===== config.mk =====
export PLATFORM = ihp-sg13g2
export DESIGN_NAME = xor_keystream_descrambler
export DESIGN_NICKNAME = d
export VERILOG_FILES = /design/src/rtl/xor_keystream_descrambler.sv
export SDC_FILE = /design/constraint.sdc
export NUM_CORES = 1
export LEC_CHECK = 0
export BUFFER_PORTS_ARGS = -buffer_cell sg13g2_buf_2
export CORE_MARGIN = 20
export CORE_UTILIZATION = 47
export CTS_CLUSTER_DIAMETER = 100
export DETAILED_ROUTE_END_ITERATION = 6
export PLACE_DENSITY = 0.81
export SLEW_MARGIN = 40
export SYNTH_ARGS = -nofsm -noshare
export SYNTH_HDL_FRONTEND = slang
export SYNTH_SLANG_ARGS = --single-unit

===== constraint.sdc =====
create_clock -name clk -period 1.2 [get_ports clk]
set_clock_uncertainty 0.2 [all_clocks]
set_input_delay 0.12 -clock clk [delete_from_list [all_inputs] [get_ports clk]]
set_output_delay 0.12 -clock clk [all_outputs]
set_load 0.005 [all_outputs]

===== src/rtl/xor_keystream_descrambler.sv =====
// Stream descrambler: XORs each accepted word with an LFSR keystream, reseeding every FRAME_LEN words.
// Optional macro DESCR_BYPASS_EN adds a per-word bypass input that passes data through unchanged.
module xor_keystream_descrambler #(
    parameter int               WIDTH     = 32,
    parameter logic [WIDTH-1:0] SEED      = 32'hFFFFFFFF,
    parameter logic [WIDTH-1:0] POLY      = 32'h04C11DB7,
    parameter int               FRAME_LEN = 1024
) (
    input  logic             clk,
    input  logic             rst_n,
    input  logic             sync_load,
    input  logic [WIDTH-1:0] seed_in,
`ifdef DESCR_BYPASS_EN
    input  logic             bypass,
`endif
    input  logic [WIDTH-1:0] in_data,
    input  logic             in_valid,
    output logic             in_ready,
    output logic [WIDTH-1:0] out_data,
    output logic             out_valid,
    input  logic             out_ready,
    output logic             frame_end,
    output logic [15:0]      word_cnt,
    output logic             state_dbg
);

    // Handshake rules (both sides): a transfer happens on a rising edge where
    // valid && ready; valid never depends on ready, and the producer holds data
    // stable while valid && !ready. in_ready is combinational from out_valid,
    // out_ready and sync_load.

    typedef enum logic {
        RUN  = 1'b0,
        LOAD = 1'b1
    } state_t;

    localparam logic [15:0] LAST_IDX = 16'(FRAME_LEN - 1);

    state_t           state;
    state_t           state_nxt;
    logic [WIDTH-1:0] key;
    logic [WIDTH-1:0] key_nxt;
    logic [15:0]      cnt_nxt;
    logic             accept;
    logic             last_word;
    logic             byp;

`ifdef DESCR_BYPASS_EN
    assign byp = bypass;
`else
    assign byp = 1'b0;
`endif

    assign state_dbg = state;
    assign last_word = (word_cnt == LAST_IDX);

    always_comb begin
        state_nxt = state;
        in_ready  = !sync_load && (!out_valid || out_ready);
        accept    = in_valid && in_ready;
        key_nxt   = key;
        cnt_nxt   = word_cnt;

        case (state)
            RUN:     if (sync_load) state_nxt = LOAD;
            LOAD:    state_nxt = sync_load ? LOAD : RUN;
            default: state_nxt = RUN;
        endcase

        // sync_load takes priority and blocks the input, so it never races an accept.
        if (sync_load) begin
            key_nxt = seed_in;
            cnt_nxt = '0;
        end else if (accept) begin
            if (last_word) begin
                key_nxt = SEED;
                cnt_nxt = '0;
            end else begin
                key_nxt = {key[WIDTH-2:0], ^(key & POLY)};
                cnt_nxt = word_cnt + 16'd1;
            end
        end
    end

    always_ff @(posedge clk or negedge rst_n) begin
        if (!rst_n) begin
            state    <= RUN;
            key      <= SEED;
            word_cnt <= '0;
        end else begin
            state    <= state_nxt;
            key      <= key_nxt;
            word_cnt <= cnt_nxt;
        end
    end

    // Single output register; an accept in the same cycle as a drain overwrites it.
    always_ff @(posedge clk or negedge rst_n) begin
        if (!rst_n) begin
            out_data  <= '0;
            out_valid <= 1'b0;
            frame_end <= 1'b0;
        end else if (accept) begin
            out_data  <= byp ? in_data : (in_data ^ key);
            out_valid <= 1'b1;
            frame_end <= last_word;
        end else if (out_valid && out_ready) begin
            out_valid <= 1'b0;
            frame_end <= 1'b0;
        end
    end

endmodule


* After elaboration in Yosys (flattened, before gate mapping)
Cells that the tools add are included.
Storage, ports and cells: register bits after elaboration 83, input port bits 69
Cells by class: add/sub/neg operators 1, eq/ne operators 1, muxes and demuxes 10, bitwise gates (word level) 1, reduce and logical (&&, ||, !) cells 9
Operators by type and width (number):
- $mux W32 | 3
- $mux W16 | 3
- $reduce_xor A32 Y1 | 1
- $xor A32 B32 Y32 | 1
- $add A16 B1 Y16 const B | 1
- $eq A16 B10 Y1 const B | 1
- $mux W1 | 4
- $reduce_bool A2 Y1 | 2
- $logic_and A1 B1 Y1 | 3
- $logic_not A1 Y1 | 2
- $logic_or A1 B1 Y1 | 1

* Depth between registers and ports, before layout
Gate-level depths: netlist of the first run.
depth after elaboration 6, depth in mapped cells 8, gate-level depth less buffers 5

* Least setup slack after synthesis of the first run
No wires, ideal clock.
path kind register to register, from reg word_cnt[14], to reg key[9], library setup time 0.128 ns, arrival 0.976 ns, required time 0.872 ns, setup slack -0.105 ns, cell stages (with the launch flop) 7, buffers on the path 1, path through dfrbpq_1 -> or4_1 -> nor4_2 -> a21oi_2 -> buf_4 -> a221oi_1 -> a21oi_1
On the way: longest elaborated chain between the ends 4
RTL lines:
- start, declared | line 23 | output logic [15:0] word_cnt,
- start signal, assigned | line 93 | word_cnt <= cnt_nxt;
- $eq A16 B10 Y1 | line 55 | assign last_word = (word_cnt == LAST_IDX);
- $mux W32 | line 75 | if (last_word) begin
- $mux W32 | line 74 | end else if (accept) begin
- $mux W32 | line 71 | if (sync_load) begin
- end signal, assigned | line 92 | key <= key_nxt;
- end, declared | line 41 | logic [WIDTH-1:0] key;
Every way passes these cells. The select of a mux whose other input is x is not followed. A chain may end at the register's enable or synchronous reset.

* Final worst setup path of the first run
from reg word_cnt[12], to reg key[7]
The elaborated chain is that of the path after synthesis.

==> results.sh, run 1 <==
export IMPL_status="finished with violations"
export IMPL_violations="negative hold slack, max-fanout violations, negative setup slack"
export IMPL_r2r_end="key[7]$_DFFE_PN1P_"
export IMPL_critPathLaunch="word_cnt[12]$_DFFE_PN0P_"
export IMPL_cp_top_family="simple AND/OR/NAND/NOR gates"
export IMPL_r2r_cells=8
export IMPL_grt_ovfl_total=0
export IMPL_die_area_mm2=0.02616
export IMPL_h_tree_depth=4
export IMPL_first_pass_iters=5
export IMPL_antenna_found_initial=0
export IMPL_synth_nets=425
export IMPL_vias_per_cell=5.974
export IMPL_routed_wl_mm=19.67
export IMPL_drv_fanout=1
export IMPL_hold_buffers=71
export IMPL_clock_path_buffers=2
export IMPL_cp_cell_sequence="or4_1 -> nor4_2 -> a21oi_2 -> buf_2 -> buf_8 -> buf_16 -> a221oi_1 -> a21oi_1"
export IMPL_antenna_left=0
export IMPL_wl_per_cell_um=29.53
export IMPL_initial_utilization_pct=48.96
export IMPL_ys_seq_area_share_pct=58.36
export IMPL_leakage_nw=330.3
export IMPL_die_w_um=161.8
export IMPL_root_buffer="buf_4"
export IMPL_synth_warnings=1
export IMPL_diodes=0
export IMPL_peakVddDrop_mv=8.967
export IMPL_cts_tree="done"
export IMPL_cp_num_cells=8
export IMPL_post_dp_hpwl_mm=12.39
export IMPL_grt_start_max_net_pins=17
export IMPL_drcViolationCount=0
export IMPL_place_gp_congestion=0.5587
export IMPL_grt_total_usage_pct=9.578
export IMPL_synth_avg_cell_area_um2=19.57
export IMPL_clock_latency_ns=0.34
export IMPL_cp_end_kind="register"
export IMPL_clkTransAtPathRegs_ns=0.04
export IMPL_io_buffer_count=120
export IMPL_crit_end="key[7]$_DFFE_PN1P_"
export IMPL_slew_headroom_pct=91.39
export IMPL_post_route_min_period_ns=1.487
export IMPL_die_height_um=161.8
export IMPL_crit_type="reg -> reg"
export IMPL_startpoint_type="register"
export IMPL_ys_types=23
export IMPL_r2r_start="word_cnt[12]$_DFFE_PN0P_"
export IMPL_routed_via_count=3979
export IMPL_cp_arrival_ns=1.50
export IMPL_area_delta_synth_final_pct=56.02
export IMPL_grt_pass1_vias=3891
export IMPL_cts_sinks=83
export IMPL_fin_crit_sh_pct=123.9
export IMPL_netlist_instances=356
export IMPL_cp_required_ns=1.21
export IMPL_dr_first_iter_drc_count=343
export IMPL_fmax_ghz=0.6727
export IMPL_max_stage_delay_ns=0.24
export IMPL_core_mm2=0.01423
export IMPL_fin_nets=722
export IMPL_crit_buf_inv=3
export IMPL_crit_slowest_cell="or4_1"
export IMPL_grt_pass1_wl_mm=27.86
export IMPL_rsz0062_at_grt="yes"
export IMPL_hold_viol_final=1
export IMPL_numCtsBuffers=17
export IMPL_io_pins=121
export IMPL_cp_max_fo=8
export IMPL_whs_ns=-0.01854
export IMPL_cellPowerDensity_mw_per_mm2=677.0
export IMPL_final_util_pct=76.39
export IMPL_nWellTaps=0
export IMPL_finalMaxSlewViolations=0
export IMPL_worst_pin_slew_ns=0.2160
export IMPL_rrSetupSlack_ns=-0.29
export IMPL_fill_cells=500
export IMPL_rows=31
export IMPL_setup_viol=64
export IMPL_setup_ws_ns=-0.2866
export IMPL_post_route_cells_drive_above_1_share_pct=30.18
export IMPL_hold_path_class="in -> reg"
export IMPL_maxCapViolations=0
export IMPL_ys_seq_elements=83
export IMPL_synth_area_mm2=0.006967
==> layout make-up <==
type                    count  area (um^2)  area share (%)
flip-flops and latches     83         4079           37.52
inverters                   2        10.89          0.1001
clock inverters            13        70.76          0.6510
multi-input cells         246         2736           25.17
repair buffers            303         3567           32.82
clock buffers              19        406.4           3.739
==> metrics by stage <==
stage	setup TNS (ns)	std cells	power (mW)	cell area [um^2]	worst slack, ns
after detailed placement	-8.671	545	5.245	8635	-0.2728
after CTS	-5.786	656	7.188	10410	-0.2122
final	-8.430	666	7.359	10870	-0.2866
after floorplan	-2.775	356	4.747	6996	-0.09919
after global placement	-6.527	545	5.199	8635	-0.1839
after global routing	-13.30	666	7.583	10870	-0.3586
==> how the worst min path moves through the flow <==
stage,start,to,slack (ns),cells past startpoint
after floorplan,sync_load,state_dbg$_DFF_PN0_,-0.05,0
after global placement,seed_in[31],key[31]$_DFFE_PN1P_,0.06,2
after detailed placement,seed_in[14],key[14]$_DFFE_PN1P_,0.06,2
after CTS,sync_load,word_cnt[9]$_DFFE_PN0P_,0.008,6
after global routing,sync_load,word_cnt[6]$_DFFE_PN0P_,-0.02,6
final,sync_load,word_cnt[6]$_DFFE_PN0P_,-0.02,6
==> logic make-up after synthesis <==
| group | share of synthesized area (%) |
|---|---|
| and+or+nand+nor | 10.52 |
| buffers and inverters | 3.177 |
| AOI/OAI and AO/OA | 15.44 |
| xor gates and xnor gates | 12.50 |
| DFF | 58.36 |
==> Yosys cell counts <==
cell | number | share of area [%]
nor2_1 | 20 | 2.1
and4_1 | 1 | 0.21
or3_1 | 1 | 0.18
buf_1 | 18 | 1.9
nand3_1 | 10 | 1.3
o21ai_1 | 34 | 4.4
a21o_1 | 1 | 0.18
and2_1 | 3 | 0.39
a221oi_1 | 31 | 6.5
nor4_2 | 2 | 0.63
nand2_1 | 40 | 4.2
xnor2_1 | 14 | 2.9
or4_1 | 1 | 0.21
inv_1 | 2 | 0.16
nand4_1 | 7 | 1.1
buf_4 | 3 | 0.63
buf_2 | 4 | 0.52
dfrbpq_1 | 83 | 58
nor2b_1 | 1 | 0.13
a21oi_1 | 32 | 4.2
nand2b_1 | 1 | 0.13
a21oi_2 | 1 | 0.21
xor2_1 | 46 | 9.6
==> state kept, by name, summed over array words and instances, names as in the netlist <==
name,count
state_dbg,1
frame_end,1
out_valid,1
key,32
out_data,32
word_cnt,16
==> per-layer routing <==
layer	GRT usage, %	wire (um)	share of wire [%]	vias to the layer above
Metal1	-	-	-	1949
Metal2	25.82	10770	55	1880
Metal3	13.56	7794	40	150
Metal4	0.4891	1104	5.6	0
Metal5	0	0	0	-
==> worst reg2reg max path: cells and delay by family, from the launching register on <==
family | cells | stage delay (ns)
AO/OA/AOI/OAI | 3 | 0.32
buffers and inverters | 3 | 0.26
flip-flops | 1 | 0.18
AND/OR/NAND/NOR | 2 | 0.38
==> layout by cell type (no fill, tap or decap), types with 2 or more instances in the layout <==
master,Yosys,routed
dlygate4sd3_1,0,71
a221oi_1,31,31
nand2_1,40,29
and2_1,3,3
nor2_2,0,3
buf_16,0,7
buf_1,18,76
xnor2_1,14,14
xor2_1,46,46
a21oi_1,32,32
buf_2,4,134
inv_1,2,15
nand2_2,0,11
nor2_1,20,17
dfrbpq_1,83,76
nand4_1,7,7
nor4_2,2,2
buf_4,3,8
nand3_1,10,10
o21ai_1,34,34
dfrbpq_2,0,7
buf_8,0,26
==> where the power goes <==
part | switching, mW | internal (mW)
combinational | 0.548 | 0.677
clock | 0.763 | 1.06
sequential | 0.162 | 4.15
total | 1.47 | 5.89
==> what timing repair did <==
action / 4_1_cts / 5_1_grt
setup buffers: 9 / 12
endpoints found under the setup margin: 70 / 76
pin swaps: 11 / 24
hold endpoints to repair: 88 / 1
resized for setup: 13 / 48
No activity file was read; power rests on OpenSTA's default activity.
==> inputs of run 2 (changes only) <==
--- a/config.mk
+++ b/config.mk
@@ -10,7 +10,7 @@
 export CORE_UTILIZATION = 47
 export CTS_CLUSTER_DIAMETER = 100
 export DETAILED_ROUTE_END_ITERATION = 6
-export PLACE_DENSITY = 0.81
+export PLACE_DENSITY_LB_ADDON = 0.12
 export SLEW_MARGIN = 40
 export SYNTH_ARGS = -nofsm -noshare
 export SYNTH_HDL_FRONTEND = slang
==> run 2 against run 1 <==
  * The flow finishes with violations (max-fanout violations, negative setup slack)
  * Worst setup slack improved by 0.084 ns
  * Clock power is essentially flat
  * First-iteration DRC count shrank 57%
  * Global-route usage decreased by 1.1 points
  * Final cell count increased by 1.8%
  * Maximum frequency grew 6.0%
  * Sequential power hardly changed
  * Wire length decreased by 11%
  * Die area stayed put
  * Largest cell class is now non-clock buffers
  * Highest routed layer unchanged
==> results.sh, run 2 (same netlist as run 1, synthesis figures left out) <==
export IMPL_io_pins=121
export IMPL_fin_area_mm2=0.01140
export IMPL_crit_slowest_cell="nor4_2"
export IMPL_finalMaxSlewViolations=0
export IMPL_cp_required_ns=1.21
export IMPL_final_cell_mix="buf_2, dfrbpq_1, buf_1"
export IMPL_clkTransAtPathRegs_ns=0.03
export IMPL_worst_pin_slew_ns=0.2289
export IMPL_post_dp_cell_area_mm2=0.008840
export IMPL_drcViolationCount=0
export IMPL_startpoint_type="register"
export IMPL_diodes=0
export IMPL_cp_num_cells=7
export IMPL_routed_wl_mm=17.46
export IMPL_post_route_cells_drive_above_1_share_pct=32.01
export IMPL_routed_via_count=3739
export IMPL_layout_commonest_cell="buf_2"
export IMPL_antenna_left=0
export IMPL_fmax_ghz=0.7131
export IMPL_grt_pass1_wl_mm=25.15
export IMPL_crit_buf_inv=2
export IMPL_antenna_found_initial=0
export IMPL_rsz0062_at_grt="yes"
export IMPL_cp_max_fo=8
export IMPL_core_mm2=0.01423
export IMPL_die_height_um=161.8
export IMPL_leakage_nw=297.4
export IMPL_wl_per_cell_um=25.75
export IMPL_hold_path_class="in -> reg"
export IMPL_largestRegisters="key x32, out_data x32, word_cnt x16"
export IMPL_crit_type="reg -> reg"
export IMPL_cp_cell_sequence="nand4_1 -> nor4_2 -> a21oi_2 -> buf_8 -> buf_16 -> a221oi_1 -> a21oi_1"
export IMPL_hold_start="sync_load"
export IMPL_die_w_um=161.8
export IMPL_h_tree_depth=4
export IMPL_post_dp_hpwl_mm=11.97
export IMPL_maxCapViolations=0
export IMPL_cts_tree="done"
export IMPL_final_util_pct=80.12
export IMPL_r2r_start="word_cnt[6]$_DFFE_PN0P_"
export IMPL_cp_top_family="compound AO/OA/AOI/OAI gates"
export IMPL_cellPowerDensity_mw_per_mm2=646.7
export IMPL_grt_start_max_net_pins=17
export IMPL_dr_first_iter_drc_count=148
export IMPL_cts_sinks=83
export IMPL_grt_pass1_vias=3804
export IMPL_fin_nets=734
export IMPL_nWellTaps=0
export IMPL_final_setup_tns_ns=-5.597
export IMPL_slew_headroom_pct=90.87
export IMPL_initial_utilization_pct=48.96
export IMPL_numCtsBuffers=17
export IMPL_rows=31
export IMPL_clock_path_buffers=2
export IMPL_r2r_cells=7
export IMPL_first_pass_iters=4
export IMPL_setup_viol=52
export IMPL_post_route_min_period_ns=1.402
export IMPL_r2r_end="key[13]$_DFFE_PN1P_"
export IMPL_max_stage_delay_ns=0.20
export IMPL_io_buffer_count=120
export IMPL_area_delta_synth_final_pct=63.65
export IMPL_cp_end_kind="register"
export IMPL_status="finished with violations"
export IMPL_root_buffer="buf_4"
export IMPL_peakVddDrop_mv=9.211
export IMPL_drv_fanout=1
export IMPL_whs_ns=0.008053
export IMPL_hold_path_depth=6
export IMPL_hold_end="word_cnt[13]$_DFFE_PN0P_"
export IMPL_fill_cells=534
export IMPL_violations="max-fanout violations, negative setup slack"
export IMPL_grt_total_usage_pct=8.491
export IMPL_rrSetupSlack_ns=-0.20
export IMPL_grt_ovfl_total=0
export IMPL_hold_viol_final=0
export IMPL_die_area_mm2=0.02616
export IMPL_fin_crit_sh_pct=116.9
export IMPL_cp_arrival_ns=1.41
export IMPL_place_gp_congestion=0.5372
export IMPL_setup_ws_ns=-0.2023
export IMPL_clock_latency_ns=0.34
export IMPL_vias_per_cell=5.515
## run 2: repair_timing
item	in CTS	in global routing
setup endpoints to repair	62	80
pin swaps	13	41
hold endpoints to repair	76	0
resized for setup	19	64
setup buffers	20	12
hold buffers	70	0
## run 2: cell type report
type	count	area (um^2)	share of cell area, %
Sequential cell	83	4079	35.77
Timing Repair Buffer	315	4091	35.88
Inverter	2	10.89	0.09548
Clock buffer	19	406.4	3.565
Clock inverter	13	70.76	0.6206
Multi-Input combinational cell	246	2743	24.06
## run 2: power by group
group          switching, mW  internal (mW)  total, mW
Combinational          0.510          0.747       1.26
Clock                  0.753           1.06       1.81
Sequential             0.155           4.15       4.31
## run 2: per-layer routing
| layer | share of wire [%] | routed length [um] | global-route usage [%] | up-vias |
|---|---|---|---|---|
| Metal5 | 0 | 0 | 0 | - |
| Metal4 | 2.3 | 408 | 0 | 0 |
| Metal3 | 40 | 6913 | 12.34 | 90 |
| Metal2 | 58 | 10130 | 22.90 | 1670 |
| Metal1 | - | - | - | 1979 |
## run 2: worst min-delay path, delay by kind of cell
family,cells,cell delay [ns]
buf+inv,2,0.16
simple gates,3,0.15
xor+xnor,1,0.09
## run 2: worst max path at each step
stage	slack, ns	end	from
final	-0.20	key[13]$_DFFE_PN1P_	word_cnt[6]$_DFFE_PN0P_
after global routing	-0.29	key[13]$_DFFE_PN1P_	word_cnt[4]$_DFFE_PN0P_
after CTS	-0.18	key[20]$_DFFE_PN1P_	word_cnt[5]$_DFFE_PN0P_
after detailed placement	-0.19	key[16]$_DFFE_PN1P_	word_cnt[4]$_DFFE_PN0P_
after global placement	-0.16	key[5]$_DFFE_PN1P_	word_cnt[5]$_DFFE_PN0P_
after floorplan	-0.1	key[3]$_DFFE_PN1P_	word_cnt[8]$_DFFE_PN0P_
## run 2: stage by stage
step	std cells	setup WS (ns)	power, mW
floorplan	356	-0.09919	4.747
global placement	553	-0.1618	5.239
detailed placement	553	-0.1922	5.268
CTS	673	-0.1843	7.246
global route	678	-0.2936	7.645
finish	678	-0.2023	7.374
==> inputs of run 3 (changes only) <==
==> constraint.sdc (replaced) <==
create_clock -name clk -period 1.2 [get_ports clk]
set_clock_uncertainty 0.2 [all_clocks]
set_input_delay 0.24 -clock clk [delete_from_list [all_inputs] [get_ports clk]]
set_output_delay 0.24 -clock clk [all_outputs]
set_load 0.005 [all_outputs]
==> run 3 against run 2 <==
  * Critical path depth unchanged
  * Design area decreased by 5.3%
  * Total power decreased by 1.8%
  * Critical endpoint is now key[2]$_DFFE_PN1P_
  * Utilization decreased by 4.3 points
  * Via count decreased by 2.2%
  * Sequential share of layout area increased by 2.0 points
  * The run still ends with max-fanout violations, negative setup slack unresolved
==> results.sh, run 3 (same netlist as run 1, synthesis figures left out) <==
export IMPL_wl_per_cell_um=25.57
export IMPL_fmax_ghz=0.7164
export IMPL_antenna_left=0
export IMPL_grt_pass1_wl_mm=26.06
export IMPL_finalMaxSlewViolations=0
export IMPL_clkTransAtPathRegs_ns=0.04
export IMPL_clkPwrFrac_pct=24.7
export IMPL_hold_end="key[6]$_DFFE_PN1P_"
export IMPL_r2r_end="key[2]$_DFFE_PN1P_"
export IMPL_drv_fanout=1
export IMPL_fin_cells=657
export IMPL_seqCellArea_mm2=0.004081
export IMPL_die_w_um=161.8
export IMPL_grt_total_usage_pct=8.727
export IMPL_cts_sinks=83
export IMPL_routed_wl_mm=16.80
export IMPL_routed_via_count=3658
export IMPL_cp_end_kind="register"
export IMPL_first_pass_iters=4
export IMPL_startpoint_type="register"
export IMPL_grt_start_max_net_pins=17
export IMPL_fin_total_pwr_mw=7.242
export IMPL_status="finished with violations"
export IMPL_p_sw_share_pct=19.10
export IMPL_rsz0062_at_grt="yes"
export IMPL_leakage_nw=317.5
export IMPL_core_mm2=0.01423
export IMPL_place_gp_congestion=0.5362
export IMPL_io_pins=121
export IMPL_wl_metal4_um=460
export IMPL_drcViolationCount=0
export IMPL_wl_metal2_mm=9.254
export IMPL_post_place_ws_ns=-0.2645
export IMPL_peakVddDrop_mv=9.260
export IMPL_h_tree_depth=4
export IMPL_r2r_cells=7
export IMPL_multi_input_area_mm2=0.002703
export IMPL_fin_crit_sh_pct=116.3
export IMPL_largestRegisters="key x32, out_data x32, word_cnt x16"
export IMPL_area_delta_synth_final_pct=54.92
export IMPL_post_dp_hpwl_mm=11.92
export IMPL_io_buffer_count=120
export IMPL_hold_path_class="in -> reg"
export IMPL_grt_pass1_vias=3876
export IMPL_clock_path_buffers=2
export IMPL_dr_first_iter_drc_count=270
export IMPL_wl_metal3_mm=7.083
export IMPL_clock_latency_ns=0.33
export IMPL_hold_viol_final=0
export IMPL_grt_ovfl_total=0
export IMPL_final_cell_mix="buf_2, dfrbpq_1, dlygate4sd3_1"
export IMPL_crit_type="reg -> reg"
export IMPL_die_area_mm2=0.02616
export IMPL_cts_tree="done"
export IMPL_worst_pin_slew_ns=0.1891
export IMPL_switching_power_mw=1.383
export IMPL_post_route_cells_drive_above_1_share_pct=33.18
export IMPL_die_height_um=161.8
export IMPL_placedCellCount=546
export IMPL_whs_ns=0.01666
export IMPL_hold_start="sync_load"
export IMPL_setup_viol=41
export IMPL_r2r_start="word_cnt[12]$_DFFE_PN0P_"
export IMPL_cp_required_ns=1.21
export IMPL_layout_commonest_cell="buf_2"
export IMPL_numCtsBuffers=17
export IMPL_vias_per_cell=5.568
export IMPL_setup_ws_ns=-0.1959
export IMPL_slew_headroom_pct=92.46
export IMPL_diodes=0
export IMPL_post_route_min_period_ns=1.396
export IMPL_initial_utilization_pct=48.96
export IMPL_root_buffer="buf_4"
export IMPL_rows=31
export IMPL_cp_max_fo=4
export IMPL_hold_path_depth=3
export IMPL_fill_cells=589
export IMPL_comb_power_share_pct=15.9
export IMPL_intPower_mw=5.859
export IMPL_rrSetupSlack_ns=-0.20
export IMPL_nWellTaps=0
export IMPL_violations="max-fanout violations, negative setup slack"
export IMPL_antenna_found_initial=0
export IMPL_maxCapViolations=0
export IMPL_fin_nets=715
export IMPL_p_seq_share_pct=59.3
export IMPL_cp_arrival_ns=1.40
export IMPL_cellPowerDensity_mw_per_mm2=670.9
run 3: cell types whose count changed in the layout (fill, tap and decap cells not counted), moves of 2 or more:
cell,before,now
dlygate4sd3_1,69,67
nand2_2,13,3
buf_1,75,46
buf_8,33,36
buf_2,133,152
nand2_1,27,37
buf_16,16,3
run 3: critical path: stages, from the launching register on:
cell and delay, ns:
dfrbpq_1 0.18, or4_1 0.23, nor4_2 0.13, a21oi_2 0.11, buf_2 0.11, buf_4 0.09, a221oi_1 0.15, a21oi_1 0.06
run 3: worst max path at each step:
stage,from,end,slack (ns),depth (start not counted)
6_report,word_cnt[12]$_DFFE_PN0P_,key[2]$_DFFE_PN1P_,-0.20,7
3_5_place_dp,sync_load,key[16]$_DFFE_PN1P_,-0.26,7
4_1_cts,word_cnt[12]$_DFFE_PN0P_,key[16]$_DFFE_PN1P_,-0.19,7
2_1_floorplan,word_cnt[8]$_DFFE_PN0P_,key[3]$_DFFE_PN1P_,-0.1,6
5_1_grt,word_cnt[8]$_DFFE_PN0P_,key[20]$_DFFE_PN1P_,-0.30,7
3_3_place_gp,sync_load,key[13]$_DFFE_PN1P_,-0.24,7
run 3: final cells by class:
class                   instances  area share, %
flip-flops and latches         83          37.80
repair buffers                296          32.71
multi-input cells             246          25.05
clock buffers                  17          3.631
clock inverters                13         0.6556
inverters                       2         0.1513
run 3: what timing repair did:
| item | in CTS | in global routing |
|---|---|---|
| pin swaps | 7 | 15 |
| endpoints found under the hold margin | 70 | 0 |
| setup buffers | 11 | 9 |
| hold buffers | 68 | 0 |
| resized for setup | 27 | 38 |
| setup endpoints to repair | 70 | 88 |
run 3: through the flow:
stage               area, um^2  setup TNS (ns)  utilization [%]
floorplan                 7042          -2.840                -
global placement          8735          -13.96            61.38
detailed placement        8735          -14.34            61.38
CTS                      10500          -6.735            73.79
global route             10790          -10.24            75.85
finish                   10790          -5.259            75.85
run 3: power by group through the flow:
stage	combinational, mW	sequential, mW	clock (mW)
2_1_floorplan	0.428	4.33	0
3_3_place_gp	0.911	4.32	0
3_5_place_dp	0.924	4.33	0
4_1_cts	1.09	4.30	1.82
5_1_grt	1.26	4.33	1.92
6_report	1.15	4.30	1.79
run 3: metal layers:
layer / share of wire, % / track usage [%]
Metal2: 55 / 22.81
Metal4: 2.7 / 0.1747
Metal3: 42 / 13.11
Metal5: 0 / 0
